**src/rtl/multicycle_control.sv**
```systemverilog
// Multi-cycle control FSM for the single-issue MIPS datapath: latches opcode/funct in DECODE
// and sequences FETCH/DECODE/EXEC/MEM/WB, driving every datapath control input as a Moore decode.
module multicycle_control #(
  parameter int HALT_ON_ILLEGAL = 1,
  parameter int MEM_WAIT        = 1
) (
  input  logic       clock,
  input  logic       reset,
  input  logic [5:0] opcode_in,
  input  logic [5:0] func_in,
  input  logic       alu_branch_in,
  input  logic       alu_jump_in,
  output logic       pc_en_out,
  output logic       inst_mux_sel_out,
  output logic       regfile_we_out,
  output logic       alu_mux_sel_out,
  output logic [5:0] alu_func_out,
  output logic       data_mem_re_out,
  output logic       data_mem_we_out,
  output logic [1:0] data_mem_size_out,
  output logic       data_mem_mux_sel_out,
  output logic       branch_taken_out,
  output logic       jump_out,
  output logic       halt_out,
  output logic [2:0] state_out
);

  typedef enum logic [2:0] {
    FETCH  = 3'd0,
    DECODE = 3'd1,
    EXEC   = 3'd2,
    MEM    = 3'd3,
    WB     = 3'd4,
    HALT   = 3'd7
  } state_t;

  localparam logic [5:0] OP_RTYPE = 6'h00;
  localparam logic [5:0] OP_J     = 6'h02;
  localparam logic [5:0] OP_JAL   = 6'h03;
  localparam logic [5:0] OP_BEQ   = 6'h04;
  localparam logic [5:0] OP_BNE   = 6'h05;
  localparam logic [5:0] OP_ADDI  = 6'h08;
  localparam logic [5:0] OP_ADDIU = 6'h09;
  localparam logic [5:0] OP_SLTI  = 6'h0A;
  localparam logic [5:0] OP_SLTIU = 6'h0B;
  localparam logic [5:0] OP_ANDI  = 6'h0C;
  localparam logic [5:0] OP_ORI   = 6'h0D;
  localparam logic [5:0] OP_XORI  = 6'h0E;
  localparam logic [5:0] OP_LB    = 6'h20;
  localparam logic [5:0] OP_LH    = 6'h21;
  localparam logic [5:0] OP_LW    = 6'h23;
  localparam logic [5:0] OP_LBU   = 6'h24;
  localparam logic [5:0] OP_LHU   = 6'h25;
  localparam logic [5:0] OP_SB    = 6'h28;
  localparam logic [5:0] OP_SH    = 6'h29;
  localparam logic [5:0] OP_SW    = 6'h2B;
  localparam logic [5:0] FN_JR    = 6'h08;

  localparam logic [1:0] MEM_LAST = 2'(MEM_WAIT - 1);

  function automatic logic f_legal(input logic [5:0] op, input logic [5:0] fn);
    logic ok;
    ok = 1'b0;
    case (op)
      OP_RTYPE: begin
        case (fn)
          6'h00, 6'h02, 6'h03, 6'h04, 6'h06, 6'h07, FN_JR,
          6'h20, 6'h21, 6'h22, 6'h23, 6'h24, 6'h25, 6'h26, 6'h27,
          6'h2A, 6'h2B: ok = 1'b1;
          default:      ok = 1'b0;
        endcase
      end
      OP_J, OP_JAL, OP_BEQ, OP_BNE, OP_ADDI, OP_ADDIU, OP_SLTI, OP_SLTIU,
      OP_ANDI, OP_ORI, OP_XORI, OP_LB, OP_LH, OP_LW, OP_LBU, OP_LHU,
      OP_SB, OP_SH, OP_SW: ok = 1'b1;
      default:             ok = 1'b0;
    endcase
    return ok;
  endfunction

  function automatic logic [5:0] f_alu_code(input logic [5:0] op, input logic [5:0] fn);
    logic [5:0] code;
    code = 6'h00;
    case (op)
      OP_RTYPE: code = fn;
      OP_ADDI, OP_ADDIU, OP_LB, OP_LH, OP_LW, OP_LBU, OP_LHU,
      OP_SB, OP_SH, OP_SW: code = 6'h21;
      OP_ANDI:  code = 6'h24;
      OP_ORI:   code = 6'h25;
      OP_XORI:  code = 6'h26;
      OP_SLTI:  code = 6'h2A;
      OP_SLTIU: code = 6'h2B;
      OP_BEQ:   code = 6'h30;
      OP_BNE:   code = 6'h31;
      OP_J, OP_JAL: code = 6'h32;
      default:  code = 6'h00;
    endcase
    return code;
  endfunction

  function automatic logic f_is_load(input logic [5:0] op);
    return (op == OP_LB) || (op == OP_LH) || (op == OP_LW) ||
           (op == OP_LBU) || (op == OP_LHU);
  endfunction

  function automatic logic f_is_store(input logic [5:0] op);
    return (op == OP_SB) || (op == OP_SH) || (op == OP_SW);
  endfunction

  function automatic logic f_is_branch(input logic [5:0] op);
    return (op == OP_BEQ) || (op == OP_BNE);
  endfunction

  function automatic logic f_is_jump(input logic [5:0] op, input logic [5:0] fn);
    return (op == OP_J) || (op == OP_JAL) || ((op == OP_RTYPE) && (fn == FN_JR));
  endfunction

  function automatic logic [1:0] f_mem_size(input logic [5:0] op);
    logic [1:0] sz;
    case (op)
      OP_LH, OP_LHU, OP_SH: sz = 2'b01;
      OP_LW, OP_SW:         sz = 2'b11;
      default:              sz = 2'b00;
    endcase
    return sz;
  endfunction

  state_t     state, state_nxt;
  logic [5:0] op_q, fn_q;
  logic       ill_q;
  logic [1:0] mem_cnt;

  // Jump resolution comes from the latched opcode; the ALU's indication is informational only.
  logic unused_alu_jump;
  assign unused_alu_jump = alu_jump_in;

  logic       is_ld, is_st, is_br, is_jmp, is_r;
  logic [5:0] code_q;
  logic [1:0] size_q;

  always_comb begin
    is_ld  = f_is_load(op_q);
    is_st  = f_is_store(op_q);
    is_br  = f_is_branch(op_q);
    is_jmp = f_is_jump(op_q, fn_q);
    is_r   = (op_q == OP_RTYPE) && !ill_q;
    code_q = ill_q ? 6'h00 : f_alu_code(op_q, fn_q);
    size_q = f_mem_size(op_q);
  end

  always_ff @(posedge clock) begin
    if (reset) state <= FETCH;
    else       state <= state_nxt;
  end

  // Instruction latch and load wait counter.
  always_ff @(posedge clock) begin
    if (reset) begin
      op_q    <= 6'h00;
      fn_q    <= 6'h00;
      ill_q   <= 1'b0;
      mem_cnt <= 2'd0;
    end else begin
      if (state == DECODE) begin
        op_q  <= opcode_in;
        fn_q  <= func_in;
        ill_q <= !f_legal(opcode_in, func_in);
      end
      if ((state == MEM) && is_ld && (mem_cnt != MEM_LAST)) mem_cnt <= mem_cnt + 2'd1;
      else                                                   mem_cnt <= 2'd0;
    end
  end

  always_comb begin
    state_nxt = state;
    case (state)
      FETCH:  state_nxt = DECODE;
      DECODE: begin
        if (f_legal(opcode_in, func_in)) state_nxt = EXEC;
        else if (HALT_ON_ILLEGAL != 0)   state_nxt = HALT;
        else                             state_nxt = WB;
      end
      EXEC: begin
        if (is_br || is_jmp)     state_nxt = FETCH;
        else if (is_ld || is_st) state_nxt = MEM;
        else                     state_nxt = WB;
      end
      MEM: begin
        if (is_st)                    state_nxt = FETCH;
        else if (mem_cnt == MEM_LAST) state_nxt = WB;
      end
      WB:      state_nxt = FETCH;
      HALT:    state_nxt = HALT;
      default: state_nxt = FETCH;
    endcase
  end

  always_comb begin
    pc_en_out            = 1'b0;
    inst_mux_sel_out     = 1'b0;
    regfile_we_out       = 1'b0;
    alu_mux_sel_out      = 1'b0;
    alu_func_out         = 6'h00;
    data_mem_re_out      = 1'b0;
    data_mem_we_out      = 1'b0;
    data_mem_size_out    = 2'b00;
    data_mem_mux_sel_out = 1'b0;
    branch_taken_out     = 1'b0;
    jump_out             = 1'b0;
    halt_out             = 1'b0;
    state_out            = state;
    case (state)
      EXEC: begin
        alu_func_out    = code_q;
        alu_mux_sel_out = !is_r && !is_br && !ill_q;
        if (is_br) begin
          pc_en_out        = 1'b1;
          branch_taken_out = alu_branch_in;
        end
        if (is_jmp) begin
          pc_en_out = 1'b1;
          jump_out  = 1'b1;
        end
      end
      MEM: begin
        alu_func_out      = code_q;
        alu_mux_sel_out   = 1'b1;
        data_mem_size_out = size_q;
        data_mem_re_out   = is_ld;
        if (is_st) begin
          data_mem_we_out = 1'b1;
          pc_en_out       = 1'b1;
        end
      end
      WB: begin
        alu_func_out         = code_q;
        alu_mux_sel_out      = !is_r && !ill_q;
        data_mem_size_out    = size_q;
        pc_en_out            = 1'b1;
        regfile_we_out       = !ill_q;
        inst_mux_sel_out     = is_r;
        data_mem_mux_sel_out = is_ld && !ill_q;
      end
      HALT:    halt_out = 1'b1;
      default: ;
    endcase
    // A reset arriving mid-instruction must not let a strobe escape in its own cycle.
    if (reset) begin
      pc_en_out        = 1'b0;
      regfile_we_out   = 1'b0;
      data_mem_re_out  = 1'b0;
      data_mem_we_out  = 1'b0;
      branch_taken_out = 1'b0;
      jump_out         = 1'b0;
    end
  end

endmodule

```
**config.mk**
```make
export PLATFORM = ihp-sg13g2
export DESIGN_NAME = multicycle_control
export DESIGN_NICKNAME = d
export VERILOG_FILES = /design/src/rtl/multicycle_control.sv
export SDC_FILE = /design/constraint.sdc
export NUM_CORES = 1
export LEC_CHECK = 0
export BUFFER_PORTS_ARGS = -buffer_cell sg13g2_buf_2
export CORE_UTILIZATION = 34
export CTS_BUF_LIST = sg13g2_buf_4 sg13g2_buf_8 sg13g2_buf_16
export DETAILED_ROUTE_END_ITERATION = 12
export SLEW_MARGIN = 20
export SYNTH_ARGS = -nofsm -noshare
export SYNTH_HDL_FRONTEND = slang
export SYNTH_SLANG_ARGS = --single-unit
```
**constraint.sdc**
```tcl
create_clock -name clock -period 1.04 [get_ports clock]
set_input_delay 0.052 -clock clock [delete_from_list [all_inputs] [get_ports clock]]
set_output_delay 0.052 -clock clock [all_outputs]
set_load 0.1 [all_outputs]
```
==> summary.md, run 1 <==
| Metric | Value |
|---|---|
| Status | `finished with violations` |
| Failing checks | `setup timing` |
| Total wire length | `6.69 mm` |
| Num rows | `22` |
| Int Pwr | `2.18 mW` |
| Commonest non-fill, non-tap cells in the layout | `47 x buf_1, 32 x buf_2, 19 x a21oi_1` |
| Total Routing Usage GR | `5.94%` |
| Vias in the first global route | `1636` |
| Routed vias/inst | `5.38` |
| Number of port buffers | `35` |
| Logic pwr share | `55.2%` |
| Hold path endpoint | `fn_q[0]` |
| DRT iter0 DRCs | `114` |
| R2R setup slack | `-0.06 ns` |
| CTS Buffer Depth | `2` |
| CTS clk-pin slew, worst paths | `0.04 ns` |
| Most common cell after layout, fill and taps aside | `buf_1` |
| Worst skew pair latency | `0.19 ns` |
| CP required | `0.99 ns` |
| CP Class | `flip-flop to output port` |
| Clock Sinks | `18` |
| RSZ-0062 raised after global routing | `true` |
| Max IR drop VDD | `17100 uV` |
| Critical path arrival | `1.22 ns` |
| Sw Pwr | `1.27 mW` |
| Critical Path Fanout Max | `3` |
| Proportion of power drawn by the clock network | `10.4%` |
| Max-slew violation count | `0` |
| Final Hold Slack | `0.0443 ns` |
| Setup-failing EPs final | `19` |
| Seq cells post-synth | `18` |
| Synth warnings | `1` |
| Netlist cell types | `28` |
| Slew margin rel. | `91.4%` |
| Cell Area, Synth | `0.00254 mm2` |
| Die span in x | `121 um` |
| Antenna Nets Post-Route | `0` |
| Die Y | `121 um` |
| Tapcells | `0` |
| Die area | `0.0147 mm2` |
| Seq/Total Area, Yosys | `34.7%` |
| Gpl congestion | `0.473` |
| Critical Path Start Type | `flip-flop` |
| Hold crit path type | `input port to flip-flop` |
| HP Start | `func_in[0]` |
| FF+latch area | `896 um2` |
| Worst-Margin Slew | `0.215 ns` |
| Max-Cap Viols | `0` |
| Final Cycle Share | `122%` |
| Antenna violations before repair | `0` |
| Leakage Power | `217 nW` |
| Area growth syn-to-layout | `73.6%` |
| Sw Ratio | `36.9%` |
| Worst slack, placed | `-0.0382 ns` |
| Htree depth | `2` |
| TritonCTS buffer count | `5` |
| Min Clock Period, post-route | `1.27 ns` |
| First-pass GRT wire length | `9.67 mm` |
| R2r worst-path depth | `8` |
| TritonCTS clock tree | `built` |
| Starting density of the core | `35.6%` |
| Worst Skew | `0.00540 ns` |
| Drt drc | `0` |
| Syn Area/Cell | `12.9 um2` |
| Core Footprint | `0.00715 mm2` |
| Wirelength per Cell | `21.3 um` |
| Max frequency | `789 MHz` |
| Detailed Place HPWL | `4.67 mm` |
| # fillers | `373` |
| Total number of vias | `1690` |
| Top FF cell, synth | `dfrbpq_1` |
| Multi-input gate area | `0.00164 mm2` |
| Worst R2R Start | `op_q[3]` |
| Hold path cells | `3` |
| GRT Residual Overflow | `0` |
| CP Capture Type | `output port` |
| Max-fanout violation count | `0` |
| PD cells | `783 mW/mm2` |
| Setup ws final | `-0.227 ns` |
| Register share of total power | `34.4%` |
| CTS root buf | `buf_4` |
| # IOs | `37` |
| Gate Count Post-Synth | `197` |
| Nets@finish | `329` |
| ANT cells | `0` |
| RR Endpoint | `state_out[2]` |
| Final Hold Fails | `0` |
| Largest net degree at the start of global routing | `9` |
| Total iterations of the first detailed-routing run | `4` |
| Share of layout cells above drive strength 1 | `40.8%` |
-- registers in the layout, indices dropped and copies added (netlist names) --
name	count
mem_cnt	2
ill_q	1
state_out	3
op_q	6
fn_q	6
-- worst max-delay path, stage by stage (launching register included) --
cell	delay, ns
dfrbpq_2	0.20
nor4_2	0.18
buf_2	0.12
and2_2	0.12
mux2_1	0.10
a22oi_1	0.07
a21oi_2	0.11
buf_16	0.12
-- power groups by stage --
stage | Sequential, mW | Combinational, mW | Clock [mW]
2_1_floorplan | 1.29 | 0.977 | 0
3_3_place_gp | 1.19 | 1.53 | 0
3_5_place_dp | 1.19 | 1.55 | 0
4_1_cts | 1.18 | 1.72 | 0.368
5_1_grt | 1.20 | 2.05 | 0.391
6_report | 1.19 | 1.91 | 0.358
-- stage by stage --
step	power, mW	setup TNS [ns]	util, %	area (um2)	std cells
floorplan	2.26	-2.96	-	2810	214
detailed placement	2.74	-0.0554	54.2	3870	278
global placement	2.73	0	54.2	3870	278
global route	3.64	-3.86	61.7	4410	314
finish	3.46	-2.03	61.7	4410	314
CTS	3.26	-2.05	58.8	4200	304
-- final cells by class --
type	count	share of cell area, %
inverters	10	1.44
clock inverters	3	0.370
tie cells	18	2.96
multi-input cells	155	37.3
clock buffers	5	1.65
flip-flops and latches	18	20.3
repair buffers	105	36.0
-- layer usage --
layer | track usage (%) | routed length, um | vias to the layer above
Metal1 | - | - | 896
Metal2 | 15.6 | 3580 | 731
Metal3 | 8.96 | 2670 | 60
Metal4 | 0.0323 | 407 | 3
Metal5 | 0 | 30 | -
-- worst max path at each step --
stage	from	endpoint	slack, ns
finish	op_q[3]	pc_en_out	-0.23
global route	op_q[3]	pc_en_out	-0.31
CTS	op_q[3]	pc_en_out	-0.22
detailed placement	op_q[5]	pc_en_out	-0.04
global placement	op_q[0]	mem_cnt[0]	0.005
floorplan	state_out[0]	data_mem_size_out[0]	-0.19
-- Yosys cell counts, types with 5 or more instances --
cell type,number,share of area [%]
nand2_1,31,8.9
a21oi_1,29,10
dfrbpq_1,18,35
nor2_1,14,4.0
o21ai_1,13,4.6
and2_1,12,4.3
nor2b_1,11,3.9
inv_1,10,2.1
a22oi_1,7,3.0
nand2b_1,7,2.5
nor3_1,7,2.5
and3_1,5,2.5
-- repair_timing --
| action | 4_1_cts | 5_1_grt |
|---|---|---|
| setup endpoints to repair | 21 | 36 |
| setup buffers | 19 | 14 |
| hold buffers | 0 | 0 |
| pin swaps | 17 | 32 |
| gates resized for setup | 27 | 29 |
-- cell families (layout without fill, tap and decap cells) --
logic type | after synthesis | in the layout | synth area share, %
XOR/XNOR | 2 | 2 | 1.14
multiplexers | 2 | 2 | 1.43
other | 1 | 18 | 0.286
AO/OA/AOI/OAI | 51 | 51 | 19.1
AND/OR/NAND/NOR | 100 | 100 | 34.7
flip-flops | 18 | 18 | 34.7
buffers and inverters | 23 | 123 | 8.64
(Power assumes the default switching activity.)
==> run 2: changes to the inputs <==
CAP_MARGIN = 20   (was default)
CORE_ASPECT_RATIO = 1.5   (was default)
==> run 2 against run 1 <==
  * The run still ends with setup timing unresolved
  * Flip-flop and latch count unchanged
  * Clock-buffer cell count unchanged
  * Critical path depth unchanged
  * First-iteration DRC count up 86%
  * Total power increased by 4.6%
  * Final area increased by 2.6%
  * Combinational power is 7% higher
  * Maximum frequency down 0.89%
  * Critical endpoint unchanged
  * Largest power group unchanged
  * Highest routed layer is now Metal4
==> summary.md, run 2 (synthesis gave the netlist of run 1 again) <==
| Metric | Value |
|---|---|
| R2r worst-path depth | `7` |
| Area growth syn-to-layout | `78.2%` |
| CP required | `0.99 ns` |
| Die span in x | `106 um` |
| DRT iter0 DRCs | `212` |
| Number of port buffers | `35` |
| Min Clock Period, post-route | `1.28 ns` |
| # IOs | `37` |
| Gpl congestion | `0.485` |
| Total iterations of the first detailed-routing run | `4` |
| Logic pwr share | `56.5%` |
| Clock Sinks | `18` |
| Htree depth | `2` |
| CP bufs+invs | `2` |
| Slowest Stage Delay on Critical Path | `0.21 ns` |
| FF+latch area | `898 um2` |
| Antenna violations before repair | `0` |
| Final Hold Fails | `0` |
| Critical Path Start Type | `flip-flop` |
| Starting density of the core | `35.5%` |
| Multi-input gate area | `0.00164 mm2` |
| CP Capture Type | `output port` |
| Max-slew violation count | `0` |
| Worst Skew | `0.00792 ns` |
| Status | `finished with violations` |
| Num rows | `27` |
| Die Y | `141 um` |
| Worst R2R Start | `op_q[3]` |
| ANT cells | `0` |
| Largest net degree at the start of global routing | `9` |
| RR Endpoint | `state_out[2]` |
| Int Pwr | `2.29 mW` |
| Most common cell after layout, fill and taps aside | `buf_1` |
| TritonCTS buffer count | `5` |
| Setup ws final | `-0.239 ns` |
| Leakage Power | `211 nW` |
| Core Footprint | `0.00715 mm2` |
| Routed vias/inst | `5.51` |
| Sw Ratio | `36.8%` |
| Stages on worst setup path | `7` |
| Critical path arrival | `1.23 ns` |
| Final Cycle Share | `123%` |
| Sw Pwr | `1.33 mW` |
| Tapcells | `0` |
| Wirelength per Cell | `23.0 um` |
| # fillers | `378` |
| Overall Power | `3.61 mW` |
| Placed cell count | `277` |
| Max-Cap Viols | `0` |
| Placed Area | `0.00388 mm2` |
| Finished Layout Cells | `318` |
| Setup-failing EPs final | `22` |
| Total wire length | `7.31 mm` |
| Max-fanout violation count | `0` |
| Worst-Margin Slew | `0.218 ns` |
| CP max stage cell | `dfrbpq_2` |
| First-pass GRT wire length | `10.9 mm` |
| Slew margin rel. | `91.3%` |
| CTS clk-pin slew, worst paths | `0.04 ns` |
| CP Class | `flip-flop to output port` |
| Drt drc | `0` |
| Proportion of power drawn by the clock network | `10.1%` |
| R2R setup slack | `-0.15 ns` |
| Share of layout cells above drive strength 1 | `42.8%` |
| Worst skew pair latency | `0.19 ns` |
| CTS root buf | `buf_4` |
| Worst slack, placed | `-0.0447 ns` |
| Total number of vias | `1753` |
| Max IR drop VDD | `16400 uV` |
| HP Start | `func_in[2]` |
| Hold crit path type | `input port to flip-flop` |
| Die area | `0.0149 mm2` |
| Register share of total power | `33.4%` |
| Failing checks | `setup timing` |
| Crit-path cells | `nor4_2 -> buf_2 -> and2_2 -> mux2_1 -> a22oi_1 -> a21oi_2 -> buf_16` |
| Max frequency | `782 MHz` |
| GRT Residual Overflow | `0` |
| Total Routing Usage GR | `6.86%` |
| Hold path cells | `3` |
| Cell family with the largest share of critical-path delay | `simple AND/OR/NAND/NOR gates` |
| CTS Buffer Depth | `2` |
| Vias in the first global route | `1671` |
| Hold path endpoint | `fn_q[2]` |
| RSZ-0062 raised after global routing | `true` |
| Critical Path Fanout Max | `4` |
| Commonest non-fill, non-tap cells in the layout | `46 x buf_1, 31 x buf_2, 20 x a21oi_1` |
| Design area | `0.00453 mm2` |
| PD cells | `798 mW/mm2` |
| Nets@finish | `333` |
| TritonCTS clock tree | `built` |
| Antenna Nets Post-Route | `0` |
| Detailed Place HPWL | `4.88 mm` |
## run 2: worst reg2reg max path, stage by stage, from the launching register on
cell and delay, ns:
dfrbpq_2 0.20, buf_2 0.09, buf_2 0.10, a21oi_1 0.08, o21ai_1 0.15, and3_1 0.17
a22oi_1 0.08, a221oi_1 0.17
## run 2: timing repair
item,CTS,global route
endpoints found under the setup margin,27,35
pin swaps,24,14
gates resized for setup,45,23
setup buffers,28,9
hold buffers,0,0
## run 2: layout make-up
class                      instances  share of cell area, %
clock buffer                       5                   1.60
clock inverter                     3                  0.361
inverter                          10                   1.36
multi-input combinational        155                   36.3
sequential                        18                   19.8
tie                               18                   2.89
timing repair buffer             109                   37.6
## run 2: metrics by stage
stage,TNS (ns),hold slack [ns],utilization (%)
after floorplan,-2.96,0.155,-
after global placement,-0.00395,0.229,54.2
after detailed placement,-0.177,0.232,54.2
after CTS,-1.93,0.0260,60.9
after global routing,-4.94,0.0302,63.3
final,-3.03,0.0318,63.3
## run 2: worst max-delay path by stage
| stage | from | end | slack (ns) |
|---|---|---|---|
| 3_5_place_dp | op_q[5] | state_out[2] | -0.04 |
| 4_1_cts | op_q[3] | pc_en_out | -0.21 |
| 3_3_place_gp | op_q[5] | pc_en_out | -0.004 |
| 5_1_grt | op_q[5] | pc_en_out | -0.32 |
| 6_report | op_q[5] | pc_en_out | -0.24 |
| 2_1_floorplan | state_out[0] | data_mem_size_out[0] | -0.19 |
## run 2: routing by layer
metal	vias up	track usage [%]	wire, um
Metal1	903	-	-
Metal2	764	20.5	4370
Metal3	86	8.25	2460
Metal4	0	0.194	475
Metal5	-	0	0
## run 2: power groups by stage
stage	sequential, mW	clock (mW)	combinational, mW
final	1.21	0.365	2.04
after global routing	1.21	0.416	2.20
after CTS	1.20	0.374	1.83
after detailed placement	1.21	0	1.57
after global placement	1.20	0	1.55
after floorplan	1.29	0	0.977
==> run 3: changes to the inputs <==
CTS_BUF_LIST = default   (was sg13g2_buf_4 sg13g2_buf_8 sg13g2_buf_16)
==> run 3 against run 2 <==
  * The run still ends with setup timing unresolved
  * Via count is 1.5% higher
  * First-iteration DRC count is 24% lower
  * Die area did not move
  * Final cell count is 2.2% higher
  * Combinational power rose by 9%
  * Final area up 4.8%
  * Clock-buffer cell count up 1
  * Maximum frequency fell by 2.6%
  * Total power rose by 5.0%
  * Critical endpoint unchanged
  * Largest cell class unchanged
  * Largest power group unchanged
==> summary.md, run 3 (synthesis gave the netlist of run 1 again) <==
| Metric | Value |
|---|---|
| Htree depth | `2` |
| HP Start | `func_in[0]` |
| Metal2 WL | `4.33 mm` |
| Max-fanout violation count | `0` |
| Slew margin rel. | `91.3%` |
| Metal4 Use GR | `0%` |
| Slowest Stage Delay on Critical Path | `0.20 ns` |
| Crit-path cells | `nor4_2 -> and3_1 -> a22oi_1 -> or3_1 -> a21oi_2 -> buf_16` |
| Int Pwr | `2.43 mW` |
| Register share of total power | `31.7%` |
| Total wire length | `7.34 mm` |
| First-pass GRT wire length | `10.6 mm` |
| Worst Skew | `0.0118 ns` |
| Largest net degree at the start of global routing | `9` |
| Detailed Place HPWL | `4.88 mm` |
| CTS Hold Buffers Added | `0` |
| Hold path endpoint | `fn_q[0]` |
| Antenna Nets Post-Route | `0` |
| CTS Buffer Depth | `2` |
| TritonCTS clock tree | `built` |
| Max frequency | `762 MHz` |
| Leakage Power | `204 nW` |
| CP max stage cell | `dfrbpq_2` |
| GRT busiest layer | `Metal2` |
| Wirelength per Cell | `22.6 um` |
| Final Cycle Share | `126%` |
| CTS clk-pin slew, worst paths | `0.04 ns` |
| Max-slew violation count | `0` |
| CP required | `0.99 ns` |
| Tapcells | `0` |
| Critical Path Fanout Max | `3` |
| Worst-Margin Slew | `0.218 ns` |
| ANT cells | `0` |
| Area growth syn-to-layout | `86.7%` |
| Max IR drop VDD | `12100 uV` |
| Routed vias/inst | `5.47` |
| Metal3 usage in global routing | `8.20%` |
| Hold crit path type | `input port to flip-flop` |
| Critical Path Start Type | `flip-flop` |
| # fillers | `358` |
| PD cells | `800 mW/mm2` |
| Final Hold Slack | `0.0391 ns` |
| Drt drc | `0` |
| Vias in the first global route | `1656` |
| Logic pwr share | `58.4%` |
| # IOs | `37` |
| Failing checks | `setup timing` |
| Hold path cells | `3` |
| Antenna violations before repair | `0` |
| GRT Residual Overflow | `0` |
| Most common cell after layout, fill and taps aside | `buf_1` |
| R2R setup slack | `-0.19 ns` |
| Share of layout cells above drive strength 1 | `46.8%` |
| Metal3 WL | `2.56 mm` |
| Core Footprint | `0.00715 mm2` |
| Total number of vias | `1779` |
| Gpl congestion | `0.485` |
| CP Class | `flip-flop to output port` |
| R2r worst-path depth | `8` |
| Nets@finish | `340` |
| DRT iter0 DRCs | `162` |
| RSZ-0062 raised after global routing | `true` |
| CP Capture Type | `output port` |
| Die Y | `141 um` |
| Status | `finished with violations` |
| Worst slack, placed | `-0.0447 ns` |
| Overall Power | `3.80 mW` |
| Critical path arrival | `1.26 ns` |
| Final Hold Fails | `0` |
| Final core occ | `66.3%` |
| Metal4 wire len | `456 um` |
| Setup ws final | `-0.273 ns` |
| Min Clock Period, post-route | `1.31 ns` |
| Starting density of the core | `35.5%` |
| Die area | `0.0149 mm2` |
| Worst skew pair latency | `0.20 ns` |
| Commonest non-fill, non-tap cells in the layout | `49 x buf_1, 32 x buf_2, 19 x buf_16` |
| Number of port buffers | `35` |
| Critical Path Start | `op_q[3]` |
| Metal2 Track Usage GR | `19.7%` |
| Worst R2R Start | `op_q[3]` |
| Proportion of power drawn by the clock network | `9.9%` |
| Die span in x | `106 um` |
| RR Endpoint | `state_out[2]` |
| TritonCTS buffer count | `5` |
| Setup-failing EPs final | `21` |
| Max-Cap Viols | `0` |
| Sw Pwr | `1.37 mW` |
| Total Routing Usage GR | `6.64%` |
| CTS root buf | `buf_4` |
| Sw Ratio | `36.0%` |
| Clock Sinks | `18` |
| Num rows | `27` |
| Total iterations of the first detailed-routing run | `4` |
==> run 3: final cells by class <==
| class | instances | area, um2 | share of cell area (%) |
|---|---|---|---|
| clock inverters | 2 | 10.9 | 0.230 |
| flip-flops and latches | 18 | 898 | 18.9 |
| multi-input cells | 155 | 1690 | 35.7 |
| inverters | 10 | 63.5 | 1.34 |
| tie cells | 18 | 131 | 2.75 |
| repair buffers | 116 | 1870 | 39.3 |
| clock buffers | 6 | 79.8 | 1.68 |
==> run 3: stage by stage <==
stage / instance area [um2] / std cells / TNS (ns)
2_1_floorplan: 2810 / 214 / -2.96
3_3_place_gp: 3880 / 277 / -0.00395
3_5_place_dp: 3880 / 277 / -0.177
4_1_cts: 4320 / 306 / -1.97
5_1_grt: 4740 / 325 / -5.04
6_report: 4740 / 325 / -2.82
==> run 3: worst max-delay path: cells and delay by family (launching register included) <==
kind,cells,cell delay [ns]
AND/OR/NAND/NOR,3,0.53
AO/OA/AOI/OAI,2,0.21
flip-flops,1,0.20
buffers and inverters,1,0.12
==> run 3: worst max-delay path by stage <==
stage | endpoint | slack (ns) | cells past startpoint
final | pc_en_out | -0.27 | 6
after global routing | pc_en_out | -0.35 | 6
after CTS | pc_en_out | -0.21 | 7
after detailed placement | state_out[2] | -0.04 | 7
after global placement | pc_en_out | -0.004 | 7
after floorplan | data_mem_size_out[0] | -0.19 | 6
==> run 3: layer usage <==
layer	vias to the layer above	part of all wire, %
Metal1	910	-
Metal5	-	0
Metal4	0	6.2
Metal3	75	35
Metal2	794	59
==> run 3: power groups by stage <==
stage	clock network [mW]	registers (mW)	logic [mW]
after floorplan	0	1.29	0.977
after global placement	0	1.20	1.55
after detailed placement	0	1.21	1.57
after CTS	0.381	1.20	1.81
after global routing	0.420	1.21	2.36
final	0.377	1.20	2.22
==> run 3: what timing repair did <==
action	4_1_cts	5_1_grt
pin swaps	25	18
gates resized for setup	44	45
cloned	0	0
setup buffers	25	23
endpoints found under the setup margin	27	35
